`src/rtl/regfile_wb_pkg.sv`:
```
// Shared definitions for the register-file writeback block.
//   XLEN / REG_ADDR_W   : datapath and register-address widths
//   F3_*                : load-type encodings carried with each load result
//   load_entry_t        : one buffered load result (destination, type, raw doubleword)
//   load_extend()       : sign/zero extension of a raw doubleword by load type
package regfile_wb_pkg;

    localparam int unsigned XLEN       = 64;
    localparam int unsigned REG_ADDR_W = 5;

    localparam logic [2:0] F3_LB  = 3'b000;
    localparam logic [2:0] F3_LH  = 3'b001;
    localparam logic [2:0] F3_LW  = 3'b010;
    localparam logic [2:0] F3_LD  = 3'b011;
    localparam logic [2:0] F3_LBU = 3'b100;
    localparam logic [2:0] F3_LHU = 3'b101;
    localparam logic [2:0] F3_LWU = 3'b110;

    typedef struct packed {
        logic [REG_ADDR_W-1:0] rd;
        logic [2:0]            funct3;
        logic [XLEN-1:0]       data;
    } load_entry_t;

    localparam int unsigned LOAD_ENTRY_W = $bits(load_entry_t);

    // LD and the unused 111 encoding both pass the full doubleword.
    function automatic logic [XLEN-1:0] load_extend(input logic [2:0]      funct3,
                                                    input logic [XLEN-1:0] raw);
        logic [XLEN-1:0] result;
        case (funct3)
            F3_LB:   result = {{(XLEN-8){raw[7]}}, raw[7:0]};
            F3_LH:   result = {{(XLEN-16){raw[15]}}, raw[15:0]};
            F3_LW:   result = {{(XLEN-32){raw[31]}}, raw[31:0]};
            F3_LBU:  result = {{(XLEN-8){1'b0}}, raw[7:0]};
            F3_LHU:  result = {{(XLEN-16){1'b0}}, raw[15:0]};
            F3_LWU:  result = {{(XLEN-32){1'b0}}, raw[31:0]};
            default: result = raw;
        endcase
        return result;
    endfunction

endpackage

```
`src/rtl/wb_fifo.sv`:
```
// Synchronous FIFO buffering load results ahead of the writeback arbiter.
//   clk, rst            : clock, synchronous active-high reset (clears pointers/occupancy)
//   push, push_data     : write an entry (ignored when full)
//   pop, pop_data       : pop_data is the current head; pop removes it (ignored when empty)
//   full, empty         : occupancy flags; push and pop in one cycle leave occupancy unchanged
module wb_fifo #(
    parameter int unsigned DEPTH = 2,
    parameter int unsigned WIDTH = 8
) (
    input  logic             clk,
    input  logic             rst,
    input  logic             push,
    input  logic [WIDTH-1:0] push_data,
    input  logic             pop,
    output logic [WIDTH-1:0] pop_data,
    output logic             full,
    output logic             empty
);

    localparam int unsigned PTR_W = (DEPTH > 1) ? $clog2(DEPTH) : 1;
    localparam logic [PTR_W:0] FULL_COUNT = (PTR_W + 1)'(DEPTH);

    logic [WIDTH-1:0] mem_q [DEPTH];
    logic [PTR_W-1:0] wr_ptr_q, rd_ptr_q;
    logic [PTR_W:0]   count_q;
    logic             push_en, pop_en;

    assign full     = (count_q == FULL_COUNT);
    assign empty    = (count_q == '0);
    assign push_en  = push && !full;
    assign pop_en   = pop && !empty;
    assign pop_data = mem_q[rd_ptr_q];

    // Storage is not reset; occupancy alone decides what is valid.
    always_ff @(posedge clk) begin
        if (push_en) begin
            mem_q[wr_ptr_q] <= push_data;
        end
    end

    // DEPTH is a power of two, so pointers wrap naturally.
    always_ff @(posedge clk) begin
        if (rst) begin
            wr_ptr_q <= '0;
            rd_ptr_q <= '0;
            count_q  <= '0;
        end else begin
            if (push_en) begin
                wr_ptr_q <= wr_ptr_q + PTR_W'(1);
            end
            if (pop_en) begin
                rd_ptr_q <= rd_ptr_q + PTR_W'(1);
            end
            if (push_en && !pop_en) begin
                count_q <= count_q + (PTR_W + 1)'(1);
            end else if (pop_en && !push_en) begin
                count_q <= count_q - (PTR_W + 1)'(1);
            end
        end
    end

endmodule

```
`src/rtl/regfile_writeback.sv`:
```
// Register-file writeback stage: merges ALU results and buffered load results onto the
// single register-file write port.
//   clk, rst                          : clock, synchronous active-high reset
//   alu_valid/alu_ready/alu_rd/alu_data : ALU result handshake (ready is combinational)
//   mem_valid/mem_ready/mem_rd/mem_data/mem_funct3 : load result into the load FIFO
//   we_regs/w_regs_addr/w_regs_data   : registered register-file write port
//   wb_idle                           : load FIFO empty and no write in progress
// Optional feature macro WB_FWD_EN adds read-port bypass:
//   r_regs_addr1/2, regs_data1/2 in; fwd_data1/2 out (write data when addresses match).
module regfile_writeback
    import regfile_wb_pkg::*;
#(
    parameter int unsigned FIFO_DEPTH   = 2,
    parameter int unsigned STARVE_LIMIT = 4
) (
    input  logic                  clk,
    input  logic                  rst,
    input  logic                  alu_valid,
    output logic                  alu_ready,
    input  logic [REG_ADDR_W-1:0] alu_rd,
    input  logic [XLEN-1:0]       alu_data,
    input  logic                  mem_valid,
    output logic                  mem_ready,
    input  logic [REG_ADDR_W-1:0] mem_rd,
    input  logic [XLEN-1:0]       mem_data,
    input  logic [2:0]            mem_funct3,
`ifdef WB_FWD_EN
    input  logic [REG_ADDR_W-1:0] r_regs_addr1,
    input  logic [REG_ADDR_W-1:0] r_regs_addr2,
    input  logic [XLEN-1:0]       regs_data1,
    input  logic [XLEN-1:0]       regs_data2,
    output logic [XLEN-1:0]       fwd_data1,
    output logic [XLEN-1:0]       fwd_data2,
`endif
    output logic                  we_regs,
    output logic [REG_ADDR_W-1:0] w_regs_addr,
    output logic [XLEN-1:0]       w_regs_data,
    output logic                  wb_idle
);

    localparam int unsigned CNT_W = (STARVE_LIMIT > 0) ? $clog2(STARVE_LIMIT + 1) : 1;
    localparam logic [CNT_W-1:0] STARVE_MAX = CNT_W'(STARVE_LIMIT);

    logic                    fifo_full, fifo_empty, fifo_push;
    logic [LOAD_ENTRY_W-1:0] head_bits;
    load_entry_t             head, push_entry;

    logic                    grant_alu, grant_load, starved;
    logic [CNT_W-1:0]        starve_q, starve_d;

    logic                    win_wr;
    logic [REG_ADDR_W-1:0]   win_rd;
    logic [XLEN-1:0]         win_data;

    logic                    we_regs_q;
    logic [REG_ADDR_W-1:0]   w_regs_addr_q;
    logic [XLEN-1:0]         w_regs_data_q;

    assign push_entry = '{rd: mem_rd, funct3: mem_funct3, data: mem_data};
    assign head       = load_entry_t'(head_bits);

    // No pass-through: a load always lands in the FIFO before it can be granted.
    assign mem_ready = !fifo_full && !rst;
    assign fifo_push = mem_valid && mem_ready;

    wb_fifo #(
        .DEPTH (FIFO_DEPTH),
        .WIDTH (LOAD_ENTRY_W)
    ) u_load_fifo (
        .clk       (clk),
        .rst       (rst),
        .push      (fifo_push),
        .push_data (push_entry),
        .pop       (grant_load),
        .pop_data  (head_bits),
        .full      (fifo_full),
        .empty     (fifo_empty)
    );

    // Loads win unless the ALU has been passed over STARVE_LIMIT times in a row.
    assign starved    = (starve_q == STARVE_MAX);
    assign grant_alu  = !rst && alu_valid && (fifo_empty || starved);
    assign grant_load = !rst && !fifo_empty && !grant_alu;
    assign alu_ready  = grant_alu;

    always_comb begin
        starve_d = starve_q;
        if (!alu_valid || grant_alu) begin
            starve_d = '0;
        end else if (grant_load) begin
            starve_d = starve_q + CNT_W'(1);
        end
    end

    always_comb begin
        win_rd   = head.rd;
        win_data = load_extend(head.funct3, head.data);
        if (grant_alu) begin
            win_rd   = alu_rd;
            win_data = alu_data;
        end
        // x0 results are consumed but never written.
        win_wr = (grant_alu || grant_load) && (win_rd != '0);
    end

    always_ff @(posedge clk) begin
        if (rst) begin
            starve_q      <= '0;
            we_regs_q     <= 1'b0;
            w_regs_addr_q <= '0;
            w_regs_data_q <= '0;
        end else begin
            starve_q  <= starve_d;
            we_regs_q <= win_wr;
            if (win_wr) begin
                w_regs_addr_q <= win_rd;
                w_regs_data_q <= win_data;
            end
        end
    end

    assign we_regs     = we_regs_q;
    assign w_regs_addr = w_regs_addr_q;
    assign w_regs_data = w_regs_data_q;
    assign wb_idle     = fifo_empty && !we_regs_q;

`ifdef WB_FWD_EN
    logic hit1, hit2;

    assign hit1      = we_regs_q && (w_regs_addr_q != '0) && (r_regs_addr1 == w_regs_addr_q);
    assign hit2      = we_regs_q && (w_regs_addr_q != '0) && (r_regs_addr2 == w_regs_addr_q);
    assign fwd_data1 = hit1 ? w_regs_data_q : regs_data1;
    assign fwd_data2 = hit2 ? w_regs_data_q : regs_data2;
`endif

endmodule

```
`config.mk`:
```
export PLATFORM = ihp-sg13g2
export DESIGN_NAME = regfile_writeback
export DESIGN_NICKNAME = d
export VERILOG_FILES = /design/src/rtl/regfile_wb_pkg.sv /design/src/rtl/wb_fifo.sv /design/src/rtl/regfile_writeback.sv
export SDC_FILE = /design/constraint.sdc
export NUM_CORES = 1
export LEC_CHECK = 0
export ABC_AREA = 1
export BUFFER_PORTS_ARGS = -buffer_cell sg13g2_buf_2
export CAP_MARGIN = 20
export CORE_ASPECT_RATIO = 0.5
export CORE_MARGIN = 20
export CORE_UTILIZATION = 51
export CTS_CLUSTER_DIAMETER = 30
export DETAILED_ROUTE_END_ITERATION = 6
export PLACE_DENSITY = 0.78
export REMOVE_ABC_BUFFERS = 1
export SLEW_MARGIN = 10
export SYNTH_ARGS = -nofsm -noshare
export SYNTH_HDL_FRONTEND = slang
export SYNTH_HIERARCHICAL = 1
export SYNTH_SLANG_ARGS = --single-unit
```
`constraint.sdc`:
```
create_clock -name clk -period 1.8 [get_ports clk]
set_clock_uncertainty 0.05 [all_clocks]
set_input_delay 0 -clock clk [delete_from_list [all_inputs] [get_ports clk]]
set_output_delay 0 -clock clk [all_outputs]
set_load 0.01 [all_outputs]
```
==> metrics.md, run 1 <==
| Metric | Value |
|---|---|
| Min cycle time layout | `1690 ps` |
| Core area | `38700 µm²` |
| Number of global-route vias before repair | `10900` |
| Starting density of the core | `53.4%` |
| FF-to-FF setup slack | `110 ps` |
| Number of buffers created by CTS | `55` |
| Pin slew with the least headroom to its limit | `277 ps` |
| N_diodes | `0` |
| Clock network power share | `39.7%` |
| Die Ht | `182 µm` |
| Final instance area | `29600 µm²` |
| Switch share | `20.8%` |
| Synthesized area | `20600 µm²` |
| Final wirelength | `49000 µm` |
| Run status | `complete, no violations` |
| Die X | `325 µm` |
| CTS H-tree depth | `3` |
| Pins over their fanout limit | `0` |
| Lkg Pwr | `831 nW` |
| Layout area overhead | `43.6%` |
| Most frequent cells in the layout | `nand2_1, buf_2, dfrbpq_1, tiehi, inv_1` |
| Post-synthesis sequential area ratio | `52.7%` |
| Final setup TNS | `0 ps` |
| Period Utilization, post-route | `93.6%` |
| Placed cell count | `1829` |
| Net Sw Power | `0.00380 W` |
| Non-filler cells, final | `2054` |
| Worst skew pair latency | `270 ps` |
| Setup Crit Path Kind | `register to register` |
| GR Util All Layers | `10.6%` |
| WP data required | `1900 ps` |
| Max Freq | `0.593 GHz` |
| CTS tree | `built` |
| Synthesized instance count | `1325` |
| Vias | `11300` |
| Area after DPL | `24300 µm²` |
| DRC violations left | `0` |
| Clock-pin slew on the worst setup and hold paths | `20 ps` |
| Final Setup Violations | `0` |
| Leading cell type in the layout, fill and taps excluded | `nand2_1` |
| Tap Cells | `0` |
| CTS sink cnt | `222` |
| Number of distinct library cells after synthesis | `30` |
| Crit path launch type | `register` |
| Hpwl dp | `33700 µm` |
| FP Rows | `36` |
| Setup slack at placement | `57.5 ps` |
| Via/cell ratio | `5.49` |
| Synth Warn # | `4` |
| Nets | `2165` |
| FF-to-FF End | `w_regs_data[62]` |
| Largest cells by area after synthesis | `dfrbpq_1, nand2_1, o21ai_1, mux2_1, nor2_1` |
| Power Density | `618 nW/µm²` |
| Cell taking the most area after synthesis | `dfrbpq_1` |
| Hold_ws | `38.6 ps` |
| FF-to-FF path depth | `13` |
| Worst vdd ir | `16.1 mV` |
| Crit path DAT | `1780 ps` |
| Worst setup EP type | `register` |
| Hold Crit Class | `primary input to register` |
| Initial antenna violation count | `0` |
| Critical-path maximum fanout | `8` |
| #FFs+latches synth | `222` |
| Placer Congestion | `0.506` |
| Gate power share | `14.1%` |
| Total internal power | `0.0145 W` |
| Longest Clk Path Bufs | `3` |
| First-pass GRT wire length | `75100 µm` |
| Initial DRC Count | `801` |
| Worst hold path stage count | `6` |
| Port buffer count | `217` |
| Worst Setup Slack, final | `115 ps` |
| DRT antenna net count | `0` |
| Synth top area share | `52.7%` |
| Fin. Hold Viols | `0` |
| Number of max-cap violations | `0` |
| Hold-critical path endpoint | `w_regs_data[5]` |
| Largest net degree at the start of global routing | `9` |
| Final slew viol count | `0` |
| Hold_sp | `alu_data[5]` |
| Seq pwr share | `46.2%` |
| I/O pin count | `218` |
| Syn avg cell area | `15.6 µm²` |
| Rel. slew slack | `89.0%` |
| First-pass DRT Iterations | `5` |
| Full die area | `59200 µm²` |
| Layout cell share with drive strength beyond 1 | `17.5%` |
| Routed WL per cell | `23.9 µm` |
| Root Buffer | `buf_16` |
| Overflow after GRT | `0` |
## per-layer routing
layer / GRT usage [%] / vias up / routed length, µm
Metal3: 13.2 / 480 / 16800
Metal5: 0 / - / 19
Metal4: 0.489 / 9 / 2730
Metal1: - / 5640 / -
Metal2: 30.7 / 5154 / 29500
## Yosys cell counts
library cell,instances
nor2_1,137
nor3_1,1
nand3b_1,1
nand2b_2,1
buf_8,18
nand2_1,291
nor2_2,1
a21oi_2,1
dfrbpq_1,222
xnor2_1,1
nand3_1,39
nor2b_1,11
buf_4,10
nand2b_1,8
tiehi,2
mux2_1,72
a21oi_1,99
nor3_2,1
nor2b_2,1
inv_4,3
inv_1,153
buf_1,29
and2_1,1
buf_2,32
inv_2,1
o21ai_1,148
and3_1,1
a22oi_1,32
nand2_2,6
buf_16,2
## sequential cells by signal (all words and copies together) (netlist names), named ones only
name / flops
we_regs: 1
w_regs_data: 64
u_load_fifo/count_q: 2
w_regs_addr: 5
u_load_fifo/mem_q: 144
u_load_fifo/rd_ptr_q: 1
u_load_fifo/wr_ptr_q: 1
starve_q: 3
## timing repair
item                                   4_1_cts  5_1_grt
hold buffers                               131        0
setup buffers                                0        3
endpoints found under the hold margin      205        0
setup endpoints to repair                    0       66
gates resized for setup                      0       27
## logic make-up (layout without fill, tap and decap cells)
kind of cell / after synthesis / in the layout / share of synthesized area [%]
buffers and inverters: 248 / 757 / 9.85
muxes: 72 / 72 / 6.33
DFF: 222 / 222 / 52.7
other: 2 / 222 / 0.0703
and+or+nand+nor: 500 / 500 / 18.4
AOI/OAI and AO/OA: 280 / 280 / 12.6
xor gates and xnor gates: 1 / 1 / 0.0703
## per-stage QoR
stage / total power (W) / util (%)
after global placement: 0.0106 / 63.0
after floorplan: 0.00984 / -
after CTS: 0.0182 / 76.4
after detailed placement: 0.0107 / 63.0
after global routing: 0.0189 / 76.7
final: 0.0183 / 76.7
## critical path: stages (launching register included)
cell and delay, ps:
dfrbpq_1 190, buf_1 210, mux2_1 220, nand2b_1 100, nand2_1 70, nand2_1 60
nor2b_1 70, nand2_2 80, nand2_2 90, buf_8 110, buf_1 130, nand2_1 80
nand2_1 60, nor2_1 50
## how the worst max path moves through the flow
stage,from,endpoint,slack (ps),cells after the start
after global routing,register,w_regs_data[57],-20,13
after floorplan,u_load_fifo/count_q[0],w_regs_data[0],-1810,12
final,register,w_regs_data[62],110,13
after global placement,register,w_regs_data[38],90,9
after detailed placement,register,w_regs_data[56],60,9
after CTS,register,w_regs_data[10],50,10
## cell type report
| type | instances | area [µm²] |
|---|---|---|
| clock buffers | 69 | 2910 |
| clock inverters | 22 | 167 |
| fillers | 1569 | 9020 |
| inverters | 157 | 876 |
| multi-input cells | 853 | 7730 |
| flip-flops and latches | 222 | 10900 |
| tie cells | 222 | 1610 |
| repair buffers | 509 | 5470 |
## power groups by stage
stage | logic, W | registers (W) | clock network, W
2_1_floorplan | 0.00141 | 0.00844 | 0
3_5_place_dp | 0.00225 | 0.00849 | 0
6_report | 0.00257 | 0.00847 | 0.00727
3_3_place_gp | 0.00217 | 0.00844 | 0
5_1_grt | 0.00286 | 0.00853 | 0.00751
4_1_cts | 0.00246 | 0.00845 | 0.00727
Note: power is estimated with default switching activity, not from simulation.
==> run 2, diff against run 1 <==
- CORE_MARGIN: 20 -> unset
- CORE_UTILIZATION: 51 -> 60
- PLACE_DENSITY: 0.78 -> 0.87
- clock period: 1.8 -> 2 ns (I/O delays scaled with it)
==> run 2 against run 1 <==
  * The flow now finishes with violations (negative setup slack)
  * Routed wire length increased by 30%
  * First-iteration DRC count grew 62%
  * Non-clock buffer count is the same
  * Clock power down 25%
  * Maximum frequency decreased by 17%
  * Via count rose by 16%
  * Sequential share of layout area increased by 0.75 points
  * Power down 14%
  * Final cell count fell by 0.54%
  * Global-route usage increased by 4.5 points
  * Sequential cell count did not move
  * Highest routed layer unchanged
==> metrics.md, run 2 (synthesis results as in run 1) <==
| Metric | Value |
|---|---|
| Lkg Pwr | `605 nW` |
| Final wirelength | `63600 µm` |
| Number of max-cap violations | `0` |
| Fin. Hold Viols | `0` |
| N_diodes | `0` |
| First-pass DRT Iterations | `5` |
| FF-to-FF path depth | `13` |
| Metal2 Wirelength | `31900 µm` |
| Worst setup EP type | `register` |
| Placer Congestion | `0.482` |
| Longest Clk Path Bufs | `3` |
| Pin slew with the least headroom to its limit | `309 ps` |
| Worst vdd ir | `5.74 mV` |
| Tap Cells | `0` |
| Root Buffer | `buf_8` |
| Number of global-route vias before repair | `11900` |
| Crit path DAT | `2140 ps` |
| Core area | `33600 µm²` |
| Worst skew pair latency | `300 ps` |
| Routed WL per cell | `31.1 µm` |
| CTS H-tree depth | `3` |
| Power Density | `541 nW/µm²` |
| DRT antenna net count | `0` |
| Max stage delay cell, worst path | `mux2_2` |
| Top delay family on crit path | `buffers and inverters` |
| Hold_sp | `alu_data[27]` |
| Max reg flops | `144` |
| Nets | `2159` |
| Most frequent cells in the layout | `nand2_1, buf_2, tiehi` |
| Pins over their fanout limit | `0` |
| Hpwl dp | `32800 µm` |
| First-pass GRT wire length | `88700 µm` |
| Final Setup Violations | `4` |
| Die X | `297 µm` |
| Port buffer count | `217` |
| Top sig layer | `Metal5` |
| Initial antenna violation count | `0` |
| Failing checks | `negative setup slack` |
| Final instance area | `29100 µm²` |
| Area after DPL | `24200 µm²` |
| CP most frequent cell | `a21oi_1` |
| CTS sink cnt | `222` |
| Metal4 Routed Length | `9630 µm` |
| Largest net degree at the start of global routing | `9` |
| GR Util All Layers | `15.1%` |
| Clock-pin slew on the worst setup and hold paths | `20 ps` |
| Top reg by flops | `u_load_fifo/mem_q` |
| Hold_ws | `5.23 ps` |
| Run status | `complete, but fails checks` |
| Via/cell ratio | `6.39` |
| Die Ht | `166 µm` |
| FF-to-FF End | `w_regs_data[21]` |
| DRC violations left | `0` |
| Crit path launch type | `register` |
| Max Freq | `0.494 GHz` |
| CP max stage delay | `270 ps` |
| FP Rows | `34` |
| Min cycle time layout | `2030 ps` |
| Final setup TNS | `-80.2 ps` |
| Metal3 WL post-DR | `22000 µm` |
| Final slew viol count | `0` |
| Hold Crit Class | `primary input to register` |
| Period Utilization, post-route | `101%` |
| Full die area | `49400 µm²` |
| Rel. slew slack | `87.7%` |
| Initial DRC Count | `1298` |
| FF-to-FF setup slack | `-30 ps` |
| Layout cell share with drive strength beyond 1 | `16.4%` |
| Vias | `13100` |
| Starting density of the core | `61.4%` |
| WP data required | `2120 ps` |
| Worst Setup Slack, final | `-26.0 ps` |
| Critical-path maximum fanout | `7` |
| Overflow after GRT | `0` |
| CP bufs+invs | `4` |
| I/O pin count | `218` |
| Worst hold path stage count | `5` |
| Leading cell type in the layout, fill and taps excluded | `nand2_1` |
| Setup Crit Path Kind | `register to register` |
| Number of buffers created by CTS | `49` |
| CTS tree | `built` |
| Layout area overhead | `40.8%` |
| Cells along the critical path | `buf_4 -> mux2_2 -> inv_1 -> nand2b_1 -> nor2_1 -> nor2b_1 -> buf_2 -> buf_1 -> a21oi_1 -> a21oi_1 -> nand3_1 -> nand2_1 -> nor2_2` |
| Hold-critical path endpoint | `w_regs_data[27]` |
run 2: cell count changes in the layout (fill, tap and decap cells not counted), sizes merged:
cell         before  now
buf             447  432
dlygate4sd3     131  137
inv             179  177
run 2: stage by stage:
| step | util, % | power (W) | std cells | setup slack [ps] |
|---|---|---|---|---|
| after floorplan | - | 0.00886 | 1454 | -1610 |
| after global placement | 72.1 | 0.00952 | 1817 | 232 |
| after detailed placement | 72.1 | 0.00966 | 1819 | 102 |
| after CTS | 86.0 | 0.0152 | 2036 | 52.1 |
| after global routing | 86.4 | 0.0161 | 2043 | -120 |
| final | 86.4 | 0.0157 | 2043 | -26.0 |
run 2: tightest hold or removal path: stages:
cell,delay [ps]
buf_2,60
a21oi_1,50
nand3_1,50
nand2_1,70
nor2_1,50
run 2: final cells by class:
class	instances	area [µm²]
flip-flops and latches	222	10900
inverters	157	873
repair buffers	509	5520
multi-input cells	853	7740
clock inverters	20	132
clock buffers	60	2310
tie cells	222	1610
fillers	877	4560
run 2: worst max-delay path by stage:
stage / startpoint / end / cells after the start
5_1_grt: starve_q[0] / w_regs_data[10] / 15
3_3_place_gp: register / w_regs_data[41] / 10
6_report: register / w_regs_data[21] / 13
3_5_place_dp: u_load_fifo/count_q[0] / w_regs_data[48] / 17
4_1_cts: u_load_fifo/count_q[0] / w_regs_data[48] / 17
2_1_floorplan: u_load_fifo/count_q[0] / w_regs_data[0] / 12
run 2: what timing repair did:
action	4_1_cts	5_1_grt
setup buffers	0	7
hold endpoints to repair	214	0
hold buffers	137	0
endpoints found under the setup margin	0	60
resized for setup	0	22
run 2: metal layers:
layer,up-vias,GRT usage (%)
Metal3,1291,17.9
Metal4,20,2.30
Metal5,-,0
Metal1,5603,-
Metal2,6138,43.1
run 2: power by group:
| group | internal, W | switching, W |
|---|---|---|
| combinational | 0.00108 | 0.00151 |
| sequential | 0.00729 | 0.000400 |
| clock | 0.00370 | 0.00174 |
==> run 3, diff against run 2 <==
- RECOVER_POWER: unset -> 50
==> run 3 against run 2 <==
  * Largest power group unchanged
  * Sequential power barely moved
  * Maximum frequency shrank 0.54%
  * Register-to-register slack about the same
  * Non-clock buffer count is the same
  * Core utilization shrank 0.39 points
  * Sequential share of layout area rose by 0.17 points
  * The flow still finishes with violations (negative setup slack)
  * Sequential cell count stayed put
  * Setup slack worse by 11 ps
  * Highest routed layer unchanged
  * Hold slack barely moved
  * Clock-buffer cell count unchanged
==> metrics.md, run 3 (synthesis results as in run 1) <==
| Metric | Value |
|---|---|
| Hold Crit Class | `primary input to register` |
| CP bufs+invs | `4` |
| Pins over their fanout limit | `0` |
| Root Buffer | `buf_8` |
| CP most frequent cell | `a21oi_1` |
| Tap Cells | `0` |
| Initial antenna violation count | `0` |
| Overflow after GRT | `0` |
| Run status | `complete, but fails checks` |
| I/O pin count | `218` |
| Lkg Pwr | `599 nW` |
| N_diodes | `0` |
| Worst vdd ir | `6.23 mV` |
| Final wirelength | `63500 µm` |
| Critical-path maximum fanout | `7` |
| Max Freq | `0.491 GHz` |
| Via/cell ratio | `6.41` |
| FP Rows | `34` |
| Die Ht | `166 µm` |
| Pin slew with the least headroom to its limit | `285 ps` |
| Largest net degree at the start of global routing | `9` |
| Routed WL per cell | `31.1 µm` |
| GR Util All Layers | `15.1%` |
| Clock network power share | `34.7%` |
| Worst Setup Slack, final | `-37.1 ps` |
| Most frequent cells in the layout | `nand2_1, tiehi, dfrbpq_1` |
| CTS sink cnt | `222` |
| Max reg flops | `144` |
| Initial DRC Count | `1438` |
| Cells along the critical path | `buf_4 -> mux2_2 -> inv_1 -> nand2b_1 -> nor2_1 -> nor2b_1 -> buf_2 -> buf_1 -> a21oi_1 -> a21oi_1 -> nand3_1 -> nand2_1 -> nor2_2` |
| Longest Clk Path Bufs | `3` |
| Vias | `13100` |
| WP data required | `2120 ps` |
| Number of max-cap violations | `0` |
| Port buffer count | `217` |
| DRC violations left | `0` |
| Placer Congestion | `0.482` |
| CTS H-tree depth | `3` |
| Max stage delay cell, worst path | `mux2_2` |
| Starting density of the core | `61.4%` |
| Placed cell count | `1819` |
| CTS tree | `built` |
| Fin. Hold Viols | `0` |
| Total internal power | `0.0120 W` |
| Total power | `0.0157 W` |
| Die X | `297 µm` |
| Gate power share | `16.3%` |
| Worst skew pair latency | `310 ps` |
| Layout cell share with drive strength beyond 1 | `12.9%` |
| First-pass DRT Iterations | `5` |
| Leading cell type in the layout, fill and taps excluded | `nand2_1` |
| Switch share | `23.2%` |
| CP max stage delay | `270 ps` |
| Full die area | `49400 µm²` |
| FILL cells | `931` |
| Nets | `2159` |
| Crit path DAT | `2150 ps` |
| Failing checks | `negative setup slack` |
| Layout area overhead | `40.1%` |
| DRT antenna net count | `0` |
| Hpwl dp | `32800 µm` |
| Number of global-route vias before repair | `11900` |
| Setup slack at placement | `102 ps` |
| Reg area | `10900 µm²` |
| Core area | `33600 µm²` |
| Power Density | `542 nW/µm²` |
| Number of buffers created by CTS | `49` |
| Crit path launch type | `register` |
| Net Sw Power | `0.00364 W` |
| Min cycle time layout | `2040 ps` |
| Clock-pin slew on the worst setup and hold paths | `20 ps` |
| Setup Crit Path Kind | `register to register` |
| Top reg by flops | `u_load_fifo/mem_q` |
| Seq pwr share | `49.0%` |
| Period Utilization, post-route | `102%` |
| Final Setup Violations | `6` |
| Rel. slew slack | `88.6%` |
| Non-filler cells, final | `2043` |
| First-pass GRT wire length | `88700 µm` |
| Worst setup EP type | `register` |
| Multi-input gate area | `7740 µm²` |
| Final slew viol count | `0` |
| Top delay family on crit path | `buffers and inverters` |
-- run 3: cell types whose count changed in the layout (fill, tap and decap cells not counted) --
cell   before  now
buf_1     128  200
buf_2     232  160
-- run 3: tightest hold or removal path, stage by stage --
cell,delay (ps)
buf_2,60
a21oi_1,50
nand3_1,50
nand2_1,70
nor2_1,50
-- run 3: metrics by stage --
| stage | TNS (ps) | utilization (%) | area [µm²] | hold slack (ps) |
|---|---|---|---|---|
| 2_1_floorplan | -120080 | - | 21100 | -7.08 |
| 3_3_place_gp | 0 | 72.1 | 24200 | 144 |
| 3_5_place_dp | 0 | 72.1 | 24200 | 148 |
| 4_1_cts | 0 | 86.0 | 28900 | 5.64 |
| 5_1_grt | -1900 | 86.0 | 28900 | -5.07 |
| 6_report | -97.8 | 86.0 | 28900 | 4.84 |
-- run 3: timing repair --
item	4_1_cts	5_1_grt
hold buffers	137	0
endpoints found under the setup margin	0	60
setup buffers	0	7
resized for setup	0	22
hold endpoints to repair	214	0
-- run 3: path summary, 6_finish.rpt --
path	slack, ps	to	cells past startpoint	start
max	-40	w_regs_data[21]	13	register
min	5	w_regs_data[27]	5	alu_data[27]
max reg2reg	-40	w_regs_data[21]	13	register
min reg2reg	240	u_load_fifo/mem_q[0][58]	2	u_load_fifo/mem_q[0][58]
-- run 3: area by class of cell --
type                            count  share of cell area [%]
Clock buffer                       60                    7.98
Clock inverter                     20                   0.458
Inverter                          157                    3.02
Multi-Input combinational cell    853                    26.7
Sequential cell                   222                    37.6
Tie cell                          222                    5.57
Timing Repair Buffer              509                    18.6
-- run 3: power groups by stage --
| stage | clock [W] | sequential [W] | combinational [W] |
|---|---|---|---|
| after floorplan | 0 | 0.00759 | 0.00127 |
| after global placement | 0 | 0.00760 | 0.00192 |
| after detailed placement | 0 | 0.00764 | 0.00201 |
| after CTS | 0.00532 | 0.00761 | 0.00223 |
| after global routing | 0.00561 | 0.00774 | 0.00275 |
| final | 0.00544 | 0.00769 | 0.00255 |
-- run 3: metal layers --
layer | share of wire [%] | global-route usage [%] | vias to the layer above | wire length, µm
Metal1 | - | - | 5601 | -
Metal2 | 50 | 43.1 | 6172 | 32000
Metal3 | 34 | 17.9 | 1298 | 21800
Metal4 | 15 | 2.30 | 20 | 9560
Metal5 | 0.17 | 0 | - | 111
